--- config.mk ---
export PLATFORM = asap7
export DESIGN_NAME = blaster_jtag_shifter_flat
export DESIGN_NICKNAME = d
export VERILOG_FILES = /design/src/rtl/blaster_pkg.sv /design/src/rtl/blaster_jtag_shifter_if.sv /design/src/rtl/blaster_jtag_shifter.sv /design/src/flat_wrapper.sv
export SDC_FILE = /design/constraint.sdc
export NUM_CORES = 1
export LEC_CHECK = 0
export BUFFER_PORTS_ARGS = -buffer_cell BUFx2_ASAP7_75t_R
export CAP_MARGIN = 20
export CELL_PAD_IN_SITES_DETAIL_PLACEMENT = 1
export CELL_PAD_IN_SITES_GLOBAL_PLACEMENT = 1
export CORE_ASPECT_RATIO = 0.75
export CORE_MARGIN = 1
export CORE_UTILIZATION = 50
export CORNER = TC
export CTS_CLUSTER_DIAMETER = 20
export CTS_CLUSTER_SIZE = 40
export DETAILED_ROUTE_END_ITERATION = 16
export PLACE_DENSITY = 0.82
export SLEW_MARGIN = 20
export SYNTH_ARGS = -nofsm -noshare
export SYNTH_HDL_FRONTEND = slang
export SYNTH_SLANG_ARGS = --single-unit
--- constraint.sdc ---
# times in ps, capacitances in fF
create_clock -name i_clk -period 484 [get_ports i_clk]
set_input_delay 96.8 -clock i_clk [delete_from_list [all_inputs] [get_ports i_clk]]
set_output_delay 96.8 -clock i_clk [all_outputs]
set_load 1 [all_outputs]
--- src/rtl/blaster_pkg.sv ---
`default_nettype none
// +----------------------------------------------------------------------+
// | blaster_pkg: shared types and constants for the JTAG shift engine.   |
// | Revision: 1.0                                                        |
// +----------------------------------------------------------------------+
package blaster_pkg;

  typedef enum logic [1:0] {
    IDLE   = 2'd0,
    LOW    = 2'd1,
    HIGH   = 2'd2,
    RESULT = 2'd3
  } shift_state_t;

  localparam int BITS_PER_BYTE = 8;
  localparam int TCK_HALF_MIN  = 2;

endpackage
`default_nettype wire

--- src/rtl/blaster_jtag_shifter_if.sv ---
`default_nettype none
// +----------------------------------------------------------------------+
// | blaster_jtag_shifter_if: byte stream, result stream and JTAG pins.   |
// | Revision: 1.0                                                        |
// +----------------------------------------------------------------------+
interface blaster_jtag_shifter_if;
  import blaster_pkg::*;

  logic [BITS_PER_BYTE-1:0] i_byte;
  logic                     i_read;
  logic                     i_tms;
  logic                     i_valid;
  logic                     o_ready;
  logic [BITS_PER_BYTE-1:0] o_rd_byte;
  logic                     o_rd_valid;
  logic                     i_rd_ready;
  logic                     o_tck;
  logic                     o_tdi;
  logic                     o_tms;
  logic                     i_tdo;
  logic                     o_busy;

  modport slave (
    input  i_byte, i_read, i_tms, i_valid, i_rd_ready, i_tdo,
    output o_ready, o_rd_byte, o_rd_valid, o_tck, o_tdi, o_tms, o_busy
  );

  modport master (
    output i_byte, i_read, i_tms, i_valid, i_rd_ready, i_tdo,
    input  o_ready, o_rd_byte, o_rd_valid, o_tck, o_tdi, o_tms, o_busy
  );

endinterface
`default_nettype wire

--- src/rtl/blaster_jtag_shifter.sv ---
`default_nettype none
// +----------------------------------------------------------------------+
// | blaster_jtag_shifter: shifts one byte LSB-first over JTAG, optional  |
// | TDO capture returned as a result byte. Revision: 1.0                 |
// +----------------------------------------------------------------------+
module blaster_jtag_shifter
  import blaster_pkg::*;
#(
  parameter int TCK_HALF_CLKS = 2
) (
  input  wire logic              i_clk,
  input  wire logic              i_reset_n,
  blaster_jtag_shifter_if.slave  bus
);

  localparam int                  c_HALF_W      = $clog2(TCK_HALF_CLKS);
  localparam logic [c_HALF_W-1:0] c_HALF_RELOAD = c_HALF_W'(TCK_HALF_CLKS - 1);
  localparam logic [2:0]          c_LAST_BIT    = 3'(BITS_PER_BYTE - 1);

  generate
    if (TCK_HALF_CLKS < TCK_HALF_MIN) begin : g_bad_half
      $error("TCK_HALF_CLKS must be at least 2");
    end
  endgenerate

  shift_state_t             r_state;
  shift_state_t             w_state_next;
  logic                     w_accept;
  logic                     w_half_done;
  logic [c_HALF_W-1:0]      r_half;
  logic [2:0]               r_bit_cnt;
  logic [BITS_PER_BYTE-1:0] r_sh;
  logic [BITS_PER_BYTE-1:0] r_cap;
  logic [BITS_PER_BYTE-1:0] r_rd_byte;
  logic                     r_rd;
  logic                     r_tdo;
  logic                     r_tck;
  logic                     r_tdi;
  logic                     r_tms;
  logic                     r_rd_valid;

  assign w_half_done = (r_half == '0);

  always_ff @(posedge i_clk or negedge i_reset_n) begin
    if (!i_reset_n) r_state <= IDLE;
    else            r_state <= w_state_next;
  end

  always_comb begin
    w_state_next = r_state;
    w_accept     = 1'b0;
    case (r_state)
      IDLE: begin
        if (bus.i_valid) begin
          w_accept     = 1'b1;
          w_state_next = LOW;
        end
      end
      LOW: begin
        if (w_half_done) w_state_next = HIGH;
      end
      HIGH: begin
        if (w_half_done) begin
          if (r_bit_cnt != c_LAST_BIT) w_state_next = LOW;
          else if (r_rd)               w_state_next = RESULT;
          else                         w_state_next = IDLE;
        end
      end
      RESULT: begin
        if (bus.i_rd_ready) w_state_next = IDLE;
      end
      default: w_state_next = IDLE;
    endcase
  end

  // Datapath follows the same phase-completion events the FSM decodes.
  always_ff @(posedge i_clk or negedge i_reset_n) begin
    if (!i_reset_n) begin
      r_half     <= '0;
      r_bit_cnt  <= '0;
      r_sh       <= '0;
      r_cap      <= '0;
      r_rd_byte  <= '0;
      r_rd       <= 1'b0;
      r_tdo      <= 1'b0;
      r_tck      <= 1'b0;
      r_tdi      <= 1'b0;
      r_tms      <= 1'b0;
      r_rd_valid <= 1'b0;
    end else begin
      r_tdo <= bus.i_tdo;
      if (w_accept) begin
        r_sh      <= bus.i_byte;
        r_rd      <= bus.i_read;
        r_tms     <= bus.i_tms;
        r_bit_cnt <= '0;
        r_tdi     <= bus.i_byte[0];
        r_half    <= c_HALF_RELOAD;
      end else begin
        case (r_state)
          IDLE: r_tms <= bus.i_tms;
          LOW: begin
            if (w_half_done) begin
              r_tck            <= 1'b1;
              r_half           <= c_HALF_RELOAD;
              r_cap[r_bit_cnt] <= r_tdo;
            end else begin
              r_half <= r_half - 1'b1;
            end
          end
          HIGH: begin
            if (w_half_done) begin
              r_tck  <= 1'b0;
              r_half <= c_HALF_RELOAD;
              if (r_bit_cnt != c_LAST_BIT) begin
                r_bit_cnt <= r_bit_cnt + 3'd1;
                r_tdi     <= r_sh[r_bit_cnt + 3'd1];
              end else if (r_rd) begin
                r_rd_byte  <= r_cap;
                r_rd_valid <= 1'b1;
              end
            end else begin
              r_half <= r_half - 1'b1;
            end
          end
          RESULT: begin
            if (bus.i_rd_ready) r_rd_valid <= 1'b0;
          end
          default: ;
        endcase
      end
    end
  end

  assign bus.o_ready    = (r_state == IDLE);
  assign bus.o_busy     = (r_state != IDLE);
  assign bus.o_tck      = r_tck;
  assign bus.o_tdi      = r_tdi;
  assign bus.o_tms      = r_tms;
  assign bus.o_rd_byte  = r_rd_byte;
  assign bus.o_rd_valid = r_rd_valid;

endmodule
`default_nettype wire
--- src/flat_wrapper.sv ---
// flat-port wrapper written by rule: the top's interface ports become plain ports
module blaster_jtag_shifter_flat import blaster_pkg::*;
#(
  parameter int TCK_HALF_CLKS = 2
)
  (i_clk, i_reset_n, bus_i_byte, bus_i_read, bus_i_tms, bus_i_valid, bus_i_rd_ready, bus_i_tdo, bus_o_ready, bus_o_rd_byte, bus_o_rd_valid, bus_o_tck, bus_o_tdi, bus_o_tms, bus_o_busy);
  blaster_jtag_shifter_if bus_i ();
  input  wire logic i_clk;
  input  wire logic i_reset_n;
  input wire logic [$bits(bus_i.i_byte)-1:0] bus_i_byte;
  input wire logic [$bits(bus_i.i_read)-1:0] bus_i_read;
  input wire logic [$bits(bus_i.i_tms)-1:0] bus_i_tms;
  input wire logic [$bits(bus_i.i_valid)-1:0] bus_i_valid;
  input wire logic [$bits(bus_i.i_rd_ready)-1:0] bus_i_rd_ready;
  input wire logic [$bits(bus_i.i_tdo)-1:0] bus_i_tdo;
  output wire logic [$bits(bus_i.o_ready)-1:0] bus_o_ready;
  output wire logic [$bits(bus_i.o_rd_byte)-1:0] bus_o_rd_byte;
  output wire logic [$bits(bus_i.o_rd_valid)-1:0] bus_o_rd_valid;
  output wire logic [$bits(bus_i.o_tck)-1:0] bus_o_tck;
  output wire logic [$bits(bus_i.o_tdi)-1:0] bus_o_tdi;
  output wire logic [$bits(bus_i.o_tms)-1:0] bus_o_tms;
  output wire logic [$bits(bus_i.o_busy)-1:0] bus_o_busy;
  assign bus_i.i_byte = bus_i_byte;
  assign bus_i.i_read = bus_i_read;
  assign bus_i.i_tms = bus_i_tms;
  assign bus_i.i_valid = bus_i_valid;
  assign bus_i.i_rd_ready = bus_i_rd_ready;
  assign bus_i.i_tdo = bus_i_tdo;
  assign bus_o_ready = bus_i.o_ready;
  assign bus_o_rd_byte = bus_i.o_rd_byte;
  assign bus_o_rd_valid = bus_i.o_rd_valid;
  assign bus_o_tck = bus_i.o_tck;
  assign bus_o_tdi = bus_i.o_tdi;
  assign bus_o_tms = bus_i.o_tms;
  assign bus_o_busy = bus_i.o_busy;
  blaster_jtag_shifter #(.TCK_HALF_CLKS(TCK_HALF_CLKS)) u_core (.i_clk(i_clk), .i_reset_n(i_reset_n), .bus(bus_i));
endmodule
==> flow_summary.yaml, run 1 <==
place:
  hpwl_um: 351
  io_buffer_count: 28
  gp_congestion: 0.513
clocking:
  postCtsResizedCells: 0
  cts_buffer_depth: 2
  cts.sinks: 35
  cts_buffers: 5
  h-tree-depth: 2
  worstSkewPairLatency_ps: 51
  tritoncts: "built"
  clk_pin_slew_worst_paths_ps: 30
  cts-root-buf: "BUFx2"
  cts_setup_buffers: 0
  cts_hold_buf: 0
global_routing:
  grt_pass1_vias: 1662
  grt_max_degree: 36
  overflow: 0
  grt.total_usage_pct: 7.19
  grt_pass1_wl_um: 780
layout:
  diodes: 0
  layout-drive-gt1-share_pct: 27.0
  layout.nets: 253
  fillers: 384
  synthToLayoutAreaGrowth_pct: 16.0
power:
  power_uw: 321
  p_leak_nw: 19.7
  vdd_drop_max_uv: 3290
  powerDensity_nw_per_um2: 10400
floorplan:
  initial_utilization_pct: 51.1
  die_w_um: 10.4
  rows: 23
  die_y_um: 8.31
  dieArea_um2: 86.6
  core_area_um2: 52.0
  ios: 29
synthesis:
  yosys.cell_types.count: 27
  ys_seq_area_share_pct: 49.9
  ys_warn_count: 1
  synth_area_per_cell_um2: 0.147
  syn-cell-area_um2: 26.6
  synthCells: 181
  ys_ff_latch: 35
timing:
  min_period_over_period_pct: 75.0
  tightestPinTransition_ps: 152
  finalSetupViolCount: 0
  max_slew_margin_pct: 52.5
  finalSetupTns_ps: 0
  fin_skew_ps: 4.59
  fmax_ghz: 2.76
  slew_violations: 0
  hold_violations: 0
  rsz0062_at_grt: "no"
  layout_min_cycle_time_ps: 363
routing:
  drc: 0
  first_pass_iters: 2
  drt-initial-drc-count: 30
  routed_via_density: 6.19
  vias: 1751
  postRouteAntennaNets: 0
  wl_um: 471
  wl_per_cell_um: 1.66
critical_path:
  worstPathArrival_ps: 266
  cp.required_ps: 387
  slowest_stage: "DFFASRHQNx1"
  start_kind: "flop"
  path_cells: "NAND2x1 > INVx1 > BUFx2"
  cpPeakStageDelay_ps: 112
  critPathBufInv: 2
  cp_top_family: "flip-flops"
  cp_max_fo: 14
  setup.worst_path.end_class: "primary output"
  crit_type: "flop to primary output"
outcome:
  status: "completed"
min_path:
  min_path_type: "input port to flop"
job:
  cap_violations: 0
==> worst paths after layout <==
check | cells after the start | startpoint | slack (ps) | endpoint
worst min register to register | 1 | u_core.r_cap[6]$_DFFE_PN0P_ | 58 | u_core.r_cap[6]$_DFFE_PN0P_
max in group asynchronous | 1 | i_reset_n | 382 | u_core.r_cap[2]$_DFFE_PN0P_
worst max-delay path | 3 | u_core.r_state[0]$_DFFE_PN0P_ | 121 | bus_o_ready
min in group asynchronous | 1 | i_reset_n | 67 | u_core.bus.o_rd_byte[2]$_DFFE_PN0P_
worst min-delay path | 1 | bus_i_tdo | 42 | u_core.r_tdo$_DFF_PN0_
worst max register to register | 4 | u_core.r_bit_cnt[1]$_DFFE_PN0P_ | 188 | u_core.bus.o_rd_byte[0]$_DFFE_PN0P_
==> worst register-to-register path, stage by stage, from the launching register on <==
cell and delay, ps:
DFFASRHQNx1 119, NOR3x1 48, AND5x2 64, NAND2x1 24, OA21x2 24
==> per-stage QoR <==
| step | std cells | area, µm² | util [%] | hold WS (ps) | setup slack (ps) |
|---|---|---|---|---|---|
| after floorplan | 215 | 28.1 | - | 58.4 | 244 |
| final | 283 | 30.8 | 59.3 | 41.8 | 121 |
| after detailed placement | 277 | 30.4 | 58.5 | 60.4 | 184 |
| after CTS | 283 | 30.8 | 59.3 | 40.7 | 120 |
| after global routing | 283 | 30.8 | 59.3 | 38.0 | 108 |
| after global placement | 277 | 30.4 | 58.5 | 60.5 | 188 |
==> logic make-up after synthesis <==
family,share of synthesized area (%)
other cells,0.165
xor+xnor,0.604
simple gates,22.1
compound gates,19.8
flops,49.9
buf+inv,7.41
==> final cells by class <==
class | instances | area [µm²] | area share [%]
Clock buffer | 6 | 0.437 | 1.42
Inverter | 21 | 0.919 | 2.98
Multi-Input combinational cell | 112 | 11.3 | 36.6
Sequential cell | 35 | 13.3 | 43.0
Tap cell | 46 | 1.34 | 4.35
Tie cell | 35 | 1.53 | 4.97
Timing Repair Buffer | 28 | 2.04 | 6.62
==> Yosys cell counts, drive strengths merged <==
master | count | area (µm²)
DFFASRHQN | 35 | 13.3
INV | 21 | 0.919
NAND2 | 16 | 1.40
OA21 | 16 | 1.63
AO21 | 14 | 1.22
NOR2 | 13 | 1.14
BUF | 12 | 1.05
OR3 | 10 | 0.875
AOI21 | 9 | 1.05
AND4 | 8 | 0.816
AND2 | 4 | 0.350
OA211 | 4 | 0.467
AND3 | 3 | 0.262
OR2 | 3 | 0.262
OR4 | 3 | 0.306
AND5 | 1 | 0.292
AO211 | 1 | 0.233
AO22 | 1 | 0.131
AO32 | 1 | 0.117
AOI22 | 1 | 0.146
NOR3 | 1 | 0.160
OAI21 | 1 | 0.117
OAI22 | 1 | 0.146
TIEHI | 1 | 0.0437
XNOR2 | 1 | 0.160
==> layout by cell type, fill, tap and decap left out, drive strengths merged, types with 3 or more instances in the layout <==
cell / count
AND2: 4
AND3: 3
AND4: 8
AO21: 14
AOI21: 9
BUF: 34
DFFASRHQN: 35
INV: 21
NAND2: 16
NOR2: 13
OA21: 16
OA211: 4
OR2: 3
OR3: 10
OR4: 3
TIEHI: 35
==> metal layers <==
metal	wire (µm)	up-vias	track usage (%)
M7	0	-	0
M6	0	0	0
M5	17	0	2.61
M4	37	23	2.97
M3	235	82	14.2
M2	180	963	15.6
M1	-	683	-
==> registers in the layout (all words and copies together), names as in the netlist <==
name                   count
u_core.r_bit_cnt           3
u_core.r_cap               8
u_core.r_tdo               1
u_core.r_state             2
u_core.bus.o_rd_valid      1
u_core.r_sh                7
u_core.r_rd                1
u_core.r_half              1
u_core.bus.o_tms           1
u_core.bus.o_rd_byte       8
u_core.bus.o_tdi           1
u_core.bus.o_tck           1
==> where the power goes <==
group          internal (mW)  switching, mW
Combinational         0.0668         0.0634
Clock                 0.0126         0.0257
Sequential             0.110         0.0422
Note: power is estimated with default switching activity, not from simulation.
==> inputs of run 2 (changes only) <==
--- a/config.mk
+++ b/config.mk
@@ -11,12 +11,12 @@
 export CELL_PAD_IN_SITES_GLOBAL_PLACEMENT = 1
 export CORE_ASPECT_RATIO = 0.75
 export CORE_MARGIN = 1
-export CORE_UTILIZATION = 50
+export CORE_UTILIZATION = 46
 export CORNER = TC
 export CTS_CLUSTER_DIAMETER = 20
 export CTS_CLUSTER_SIZE = 40
 export DETAILED_ROUTE_END_ITERATION = 16
-export PLACE_DENSITY = 0.82
+export PLACE_DENSITY = 0.77
 export SLEW_MARGIN = 20
 export SYNTH_ARGS = -nofsm -noshare
 export SYNTH_HDL_FRONTEND = slang
==> constraint.sdc (replaced) <==
# times in ps, capacitances in fF
create_clock -name i_clk -period 370 [get_ports i_clk]
set_input_delay 74 -clock i_clk [delete_from_list [all_inputs] [get_ports i_clk]]
set_output_delay 74 -clock i_clk [all_outputs]
set_load 1 [all_outputs]
==> run 2 against run 1 <==
Final area increased by 1.9%. Non-clock buffer count increased by 3. Total power increased by 37%. Hold slack got worse by 22 ps. Final cell count increased by 2.5%. Via count increased by 0.86%. Clock skew increased by 0.66 ps. Global-route usage decreased by 0.84 points. Largest cell class unchanged.
==> flow_summary.yaml, run 2 (same netlist as run 1, synthesis figures left out) <==
global_routing:
  overflow: 0
  grt_pass1_vias: 1637
  grt.total_usage_pct: 6.35
  m4_usage_pct: 2.57
  grt-busiest-layer: "M2"
  grt_pass1_wl_um: 743
  grt_max_degree: 36
  m2_usage_pct: 15.6
  m3_usage_pct: 11.1
timing:
  rsz0062_at_grt: "no"
  layout_min_cycle_time_ps: 344
  finalSetupViolCount: 0
  max_slew_margin_pct: 51.6
  slew_violations: 0
  tightestPinTransition_ps: 155
  whs_ps: 20.2
  hold_violations: 0
  finalSetupTns_ps: 0
  min_period_over_period_pct: 92.9
  fin_skew_ps: 5.26
  fmax_ghz: 2.91
routing:
  drc: 0
  first_pass_iters: 3
  postRouteAntennaNets: 0
  wl_um: 453
  drt-initial-drc-count: 50
  routed_via_density: 6.09
  wl_per_cell_um: 1.56
  vias: 1766
critical_path:
  critPathLaunch: "u_core.r_state[0]$_DFFE_PN0P_"
  worstPathArrival_ps: 270
  setup.worst_path.end_class: "primary output"
  start_kind: "flop"
  crit_type: "flop to primary output"
  r2r_start: "u_core.r_state[1]$_DFFE_PN0P_"
  cp.required_ps: 296
  cp_max_fo: 14
min_path:
  min_path_type: "input port to flop"
  min_from: "bus_i_tdo"
place:
  io_buffer_count: 28
  hpwl_um: 350
  gp_congestion: 0.548
  place_area_um2: 30.7
power:
  powerDensity_nw_per_um2: 14000
  power_uw: 440
  p_leak_nw: 20.6
  vdd_drop_max_uv: 2700
clocking:
  h-tree-depth: 2
  cts_setup_buffers: 0
  worstSkewPairLatency_ps: 51
  clk_pin_slew_worst_paths_ps: 31
  postCtsResizedCells: 0
  cts.sinks: 35
  tritoncts: "built"
  cts_buffers: 5
  cts-root-buf: "BUFx2"
  cts_buffer_depth: 2
  cts_hold_buf: 0
layout:
  layout.nets: 256
  diodes: 0
  synthToLayoutAreaGrowth_pct: 18.3
  fin_util_pct: 55.4
  final_cell_mix: "35 x BUFx2, 35 x DFFASRHQNx1, 35 x TIEHIx1, 21 x INVx1"
  final_cell_area_um2: 31.4
  layout-drive-gt1-share_pct: 28.5
floorplan:
  initial_utilization_pct: 46.9
  rows: 24
  dieArea_um2: 92.5
  ios: 29
  die_w_um: 10.8
  core_area_um2: 56.7
  die_y_um: 8.58
job:
  cap_violations: 0
outcome:
  status: "completed"
-- run 2: critical path, cell delays in order, from the launching register on --
cell and delay (ps):
DFFASRHQNx1 112, NAND2x1 53, INVx1 26, BUFx2 27
-- run 2: report_power, final --
group	leakage, nW	internal (mW)	switching (mW)
Combinational	14.1	0.0912	0.0898
Clock	0.784	0.0303	0.0351
Sequential	5.65	0.144	0.0500
Total	20.6	0.265	0.175
-- run 2: per-layer routing --
metal  routed length [µm]  up-vias  part of all wire [%]
M1                      -      691                     -
M2                    197      977                    43
M3                    205       76                    45
M4                     32       22                   7.1
M5                     18        0                   4.0
M6                      0        0                     0
M7                      0        -                     0
-- run 2: final cells by class --
class	count	area, µm²
multi-input cells	112	11.3
inverters	21	0.919
tie cells	35	1.53
fillers	424	25.3
flip-flops and latches	35	13.3
clock buffers	8	0.714
repair buffers	31	2.30
well taps	48	1.40
-- run 2: stage by stage --
step                cells  setup WS [ps]
floorplan             215            130
global placement      282           93.0
detailed placement    282           89.8
CTS                   290           27.9
global route          290           17.1
finish                290           26.2
-- run 2: worst paths after layout --
path / slack [ps] / end / cells past startpoint
worst max register to register: 83 / u_core.bus.o_rd_byte[5]$_DFFE_PN0P_ / 3
worst max-delay path: 26 / bus_o_ready / 3
max in group asynchronous: 290 / u_core.r_sh[6]$_DFFE_PN0P_ / 1
worst min register to register: 58 / u_core.r_cap[6]$_DFFE_PN0P_ / 1
worst min-delay path: 20 / u_core.r_tdo$_DFF_PN0_ / 1
min in group asynchronous: 44 / u_core.bus.o_rd_byte[5]$_DFFE_PN0P_ / 1
==> inputs of run 3 (changes only) <==
==> constraint.sdc (replaced) <==
# times in ps, capacitances in fF
create_clock -name i_clk -period 362 [get_ports i_clk]
set_input_delay 72.4 -clock i_clk [delete_from_list [all_inputs] [get_ports i_clk]]
set_output_delay 72.4 -clock i_clk [all_outputs]
set_load 1 [all_outputs]
==> run 3 against run 2 <==
Total power increased by 2.8%. Largest power group unchanged. Die area is the same. Sequential power is essentially flat. First-iteration DRC count is 42% higher. Highest routed layer unchanged.
==> flow_summary.yaml, run 3 (same netlist as run 1, synthesis figures left out) <==
global_routing:
  grt.total_usage_pct: 6.84
  grt_pass1_vias: 1684
  grt_pass1_wl_um: 788
  overflow: 0
  grt_max_degree: 36
critical_path:
  slowest_stage: "DFFASRHQNx1"
  crit_type: "flop to primary output"
  r2r_end: "u_core.bus.o_rd_byte[1]$_DFFE_PN0P_"
  r2r_cells: 3
  setup.worst_path.end_class: "primary output"
  cp_max_fo: 14
  start_kind: "flop"
  cp_top_family: "flip-flops"
  critPathBufInv: 2
  r2r_start: "u_core.r_state[1]$_DFFE_PN0P_"
  cpPeakStageDelay_ps: 113
  path_cells: "NAND2x1 > INVx1 > BUFx2"
  cp.required_ps: 290
  worstPathArrival_ps: 272
  critPathLaunch: "u_core.r_state[0]$_DFFE_PN0P_"
  reg2reg_slack_ps: 76
timing:
  fmax_ghz: 2.90
  finalSetupViolCount: 0
  layout_min_cycle_time_ps: 345
  fin_skew_ps: 4.98
  rsz0062_at_grt: "no"
  hold_violations: 0
  whs_ps: 14.5
  max_slew_margin_pct: 52.8
  tightestPinTransition_ps: 151
  slew_violations: 0
  finalSetupTns_ps: 0
  min_period_over_period_pct: 95.3
clocking:
  h-tree-depth: 2
  cts_buffers: 5
  cts_hold_buf: 0
  tritoncts: "built"
  clk_pin_slew_worst_paths_ps: 35
  cts_setup_buffers: 0
  cts_buffer_depth: 2
  cts-root-buf: "BUFx2"
  worstSkewPairLatency_ps: 53
  cts.sinks: 35
  postCtsResizedCells: 0
routing:
  postRouteAntennaNets: 0
  drt-initial-drc-count: 71
  wl_um: 468
  vias: 1765
  drc: 0
  first_pass_iters: 2
  wl_per_cell_um: 1.61
  routed_via_density: 6.09
min_path:
  min_path_type: "input port to flop"
  min_from: "bus_i_tdo"
  hold_depth: 1
  hold_path_end: "u_core.r_tdo$_DFF_PN0_"
place:
  post-place-cells: 282
  hpwl_um: 367
  gp_congestion: 0.530
  io_buffer_count: 28
power:
  powerDensity_nw_per_um2: 14400
  p_leak_nw: 20.6
  vdd_drop_max_uv: 2880
  power_uw: 453
layout:
  fin_util_pct: 55.5
  finalNonFillerCells: 290
  diodes: 0
  layout-drive-gt1-share_pct: 28.5
  layout.nets: 256
  final_cell_mix: "35 x DFFASRHQNx1, 35 x TIEHIx1, 33 x BUFx2, 21 x INVx1"
  synthToLayoutAreaGrowth_pct: 18.4
floorplan:
  die_y_um: 8.58
  core_area_um2: 56.7
  initial_utilization_pct: 46.9
  ios: 29
  die_w_um: 10.8
  dieArea_um2: 92.5
  rows: 24
outcome:
  status: "completed"
job:
  cap_violations: 0
==> run 3: changes by cell type in the layout (fill, tap and decap cells not counted) <==
cell,delta
INVx5,+1
BUFx2,-2
INVx3,+1
==> run 3: how the worst max path moves through the flow <==
| stage | depth (start not counted) | slack (ps) | to |
|---|---|---|---|
| floorplan | 4 | 122 | u_core.bus.o_rd_byte[0]$_DFFE_PN0P_ |
| global placement | 3 | 87 | bus_o_ready |
| detailed placement | 3 | 82 | u_core.bus.o_rd_byte[1]$_DFFE_PN0P_ |
| CTS | 3 | 17 | bus_o_ready |
| global route | 3 | 8 | bus_o_ready |
| finish | 3 | 17 | bus_o_ready |
==> run 3: layout make-up <==
class / instances / area (µm²)
Clock buffer: 6 / 0.569
Clock inverter: 2 / 0.175
Fill cell: 428 / 25.2
Inverter: 21 / 0.919
Multi-Input combinational cell: 112 / 11.3
Sequential cell: 35 / 13.3
Tap cell: 48 / 1.40
Tie cell: 35 / 1.53
Timing Repair Buffer: 31 / 2.30
==> run 3: stage by stage <==
stage | setup WS [ps] | area (µm²)
4_1_cts | 17.2 | 31.4
6_report | 17.2 | 31.4
2_1_floorplan | 122 | 28.1
5_1_grt | 7.83 | 31.4
3_3_place_gp | 86.5 | 30.7
3_5_place_dp | 82.4 | 30.7
==> run 3: metal layers <==
metal | vias to the layer above | GRT usage (%) | wire (µm)
M7 | - | 0 | 0
M2 | 972 | 16.5 | 196
M1 | 691 | - | -
M6 | 0 | 0 | 0
M3 | 73 | 11.7 | 212
M5 | 0 | 2.98 | 22
M4 | 29 | 2.79 | 37
==> run 3: report_power, final <==
part | switching, mW | total [mW] | internal (mW)
Combinational | 0.0930 | 0.186 | 0.0933
Sequential | 0.0500 | 0.197 | 0.147
Clock | 0.0411 | 0.0696 | 0.0285
Total | 0.184 | 0.453 | 0.269
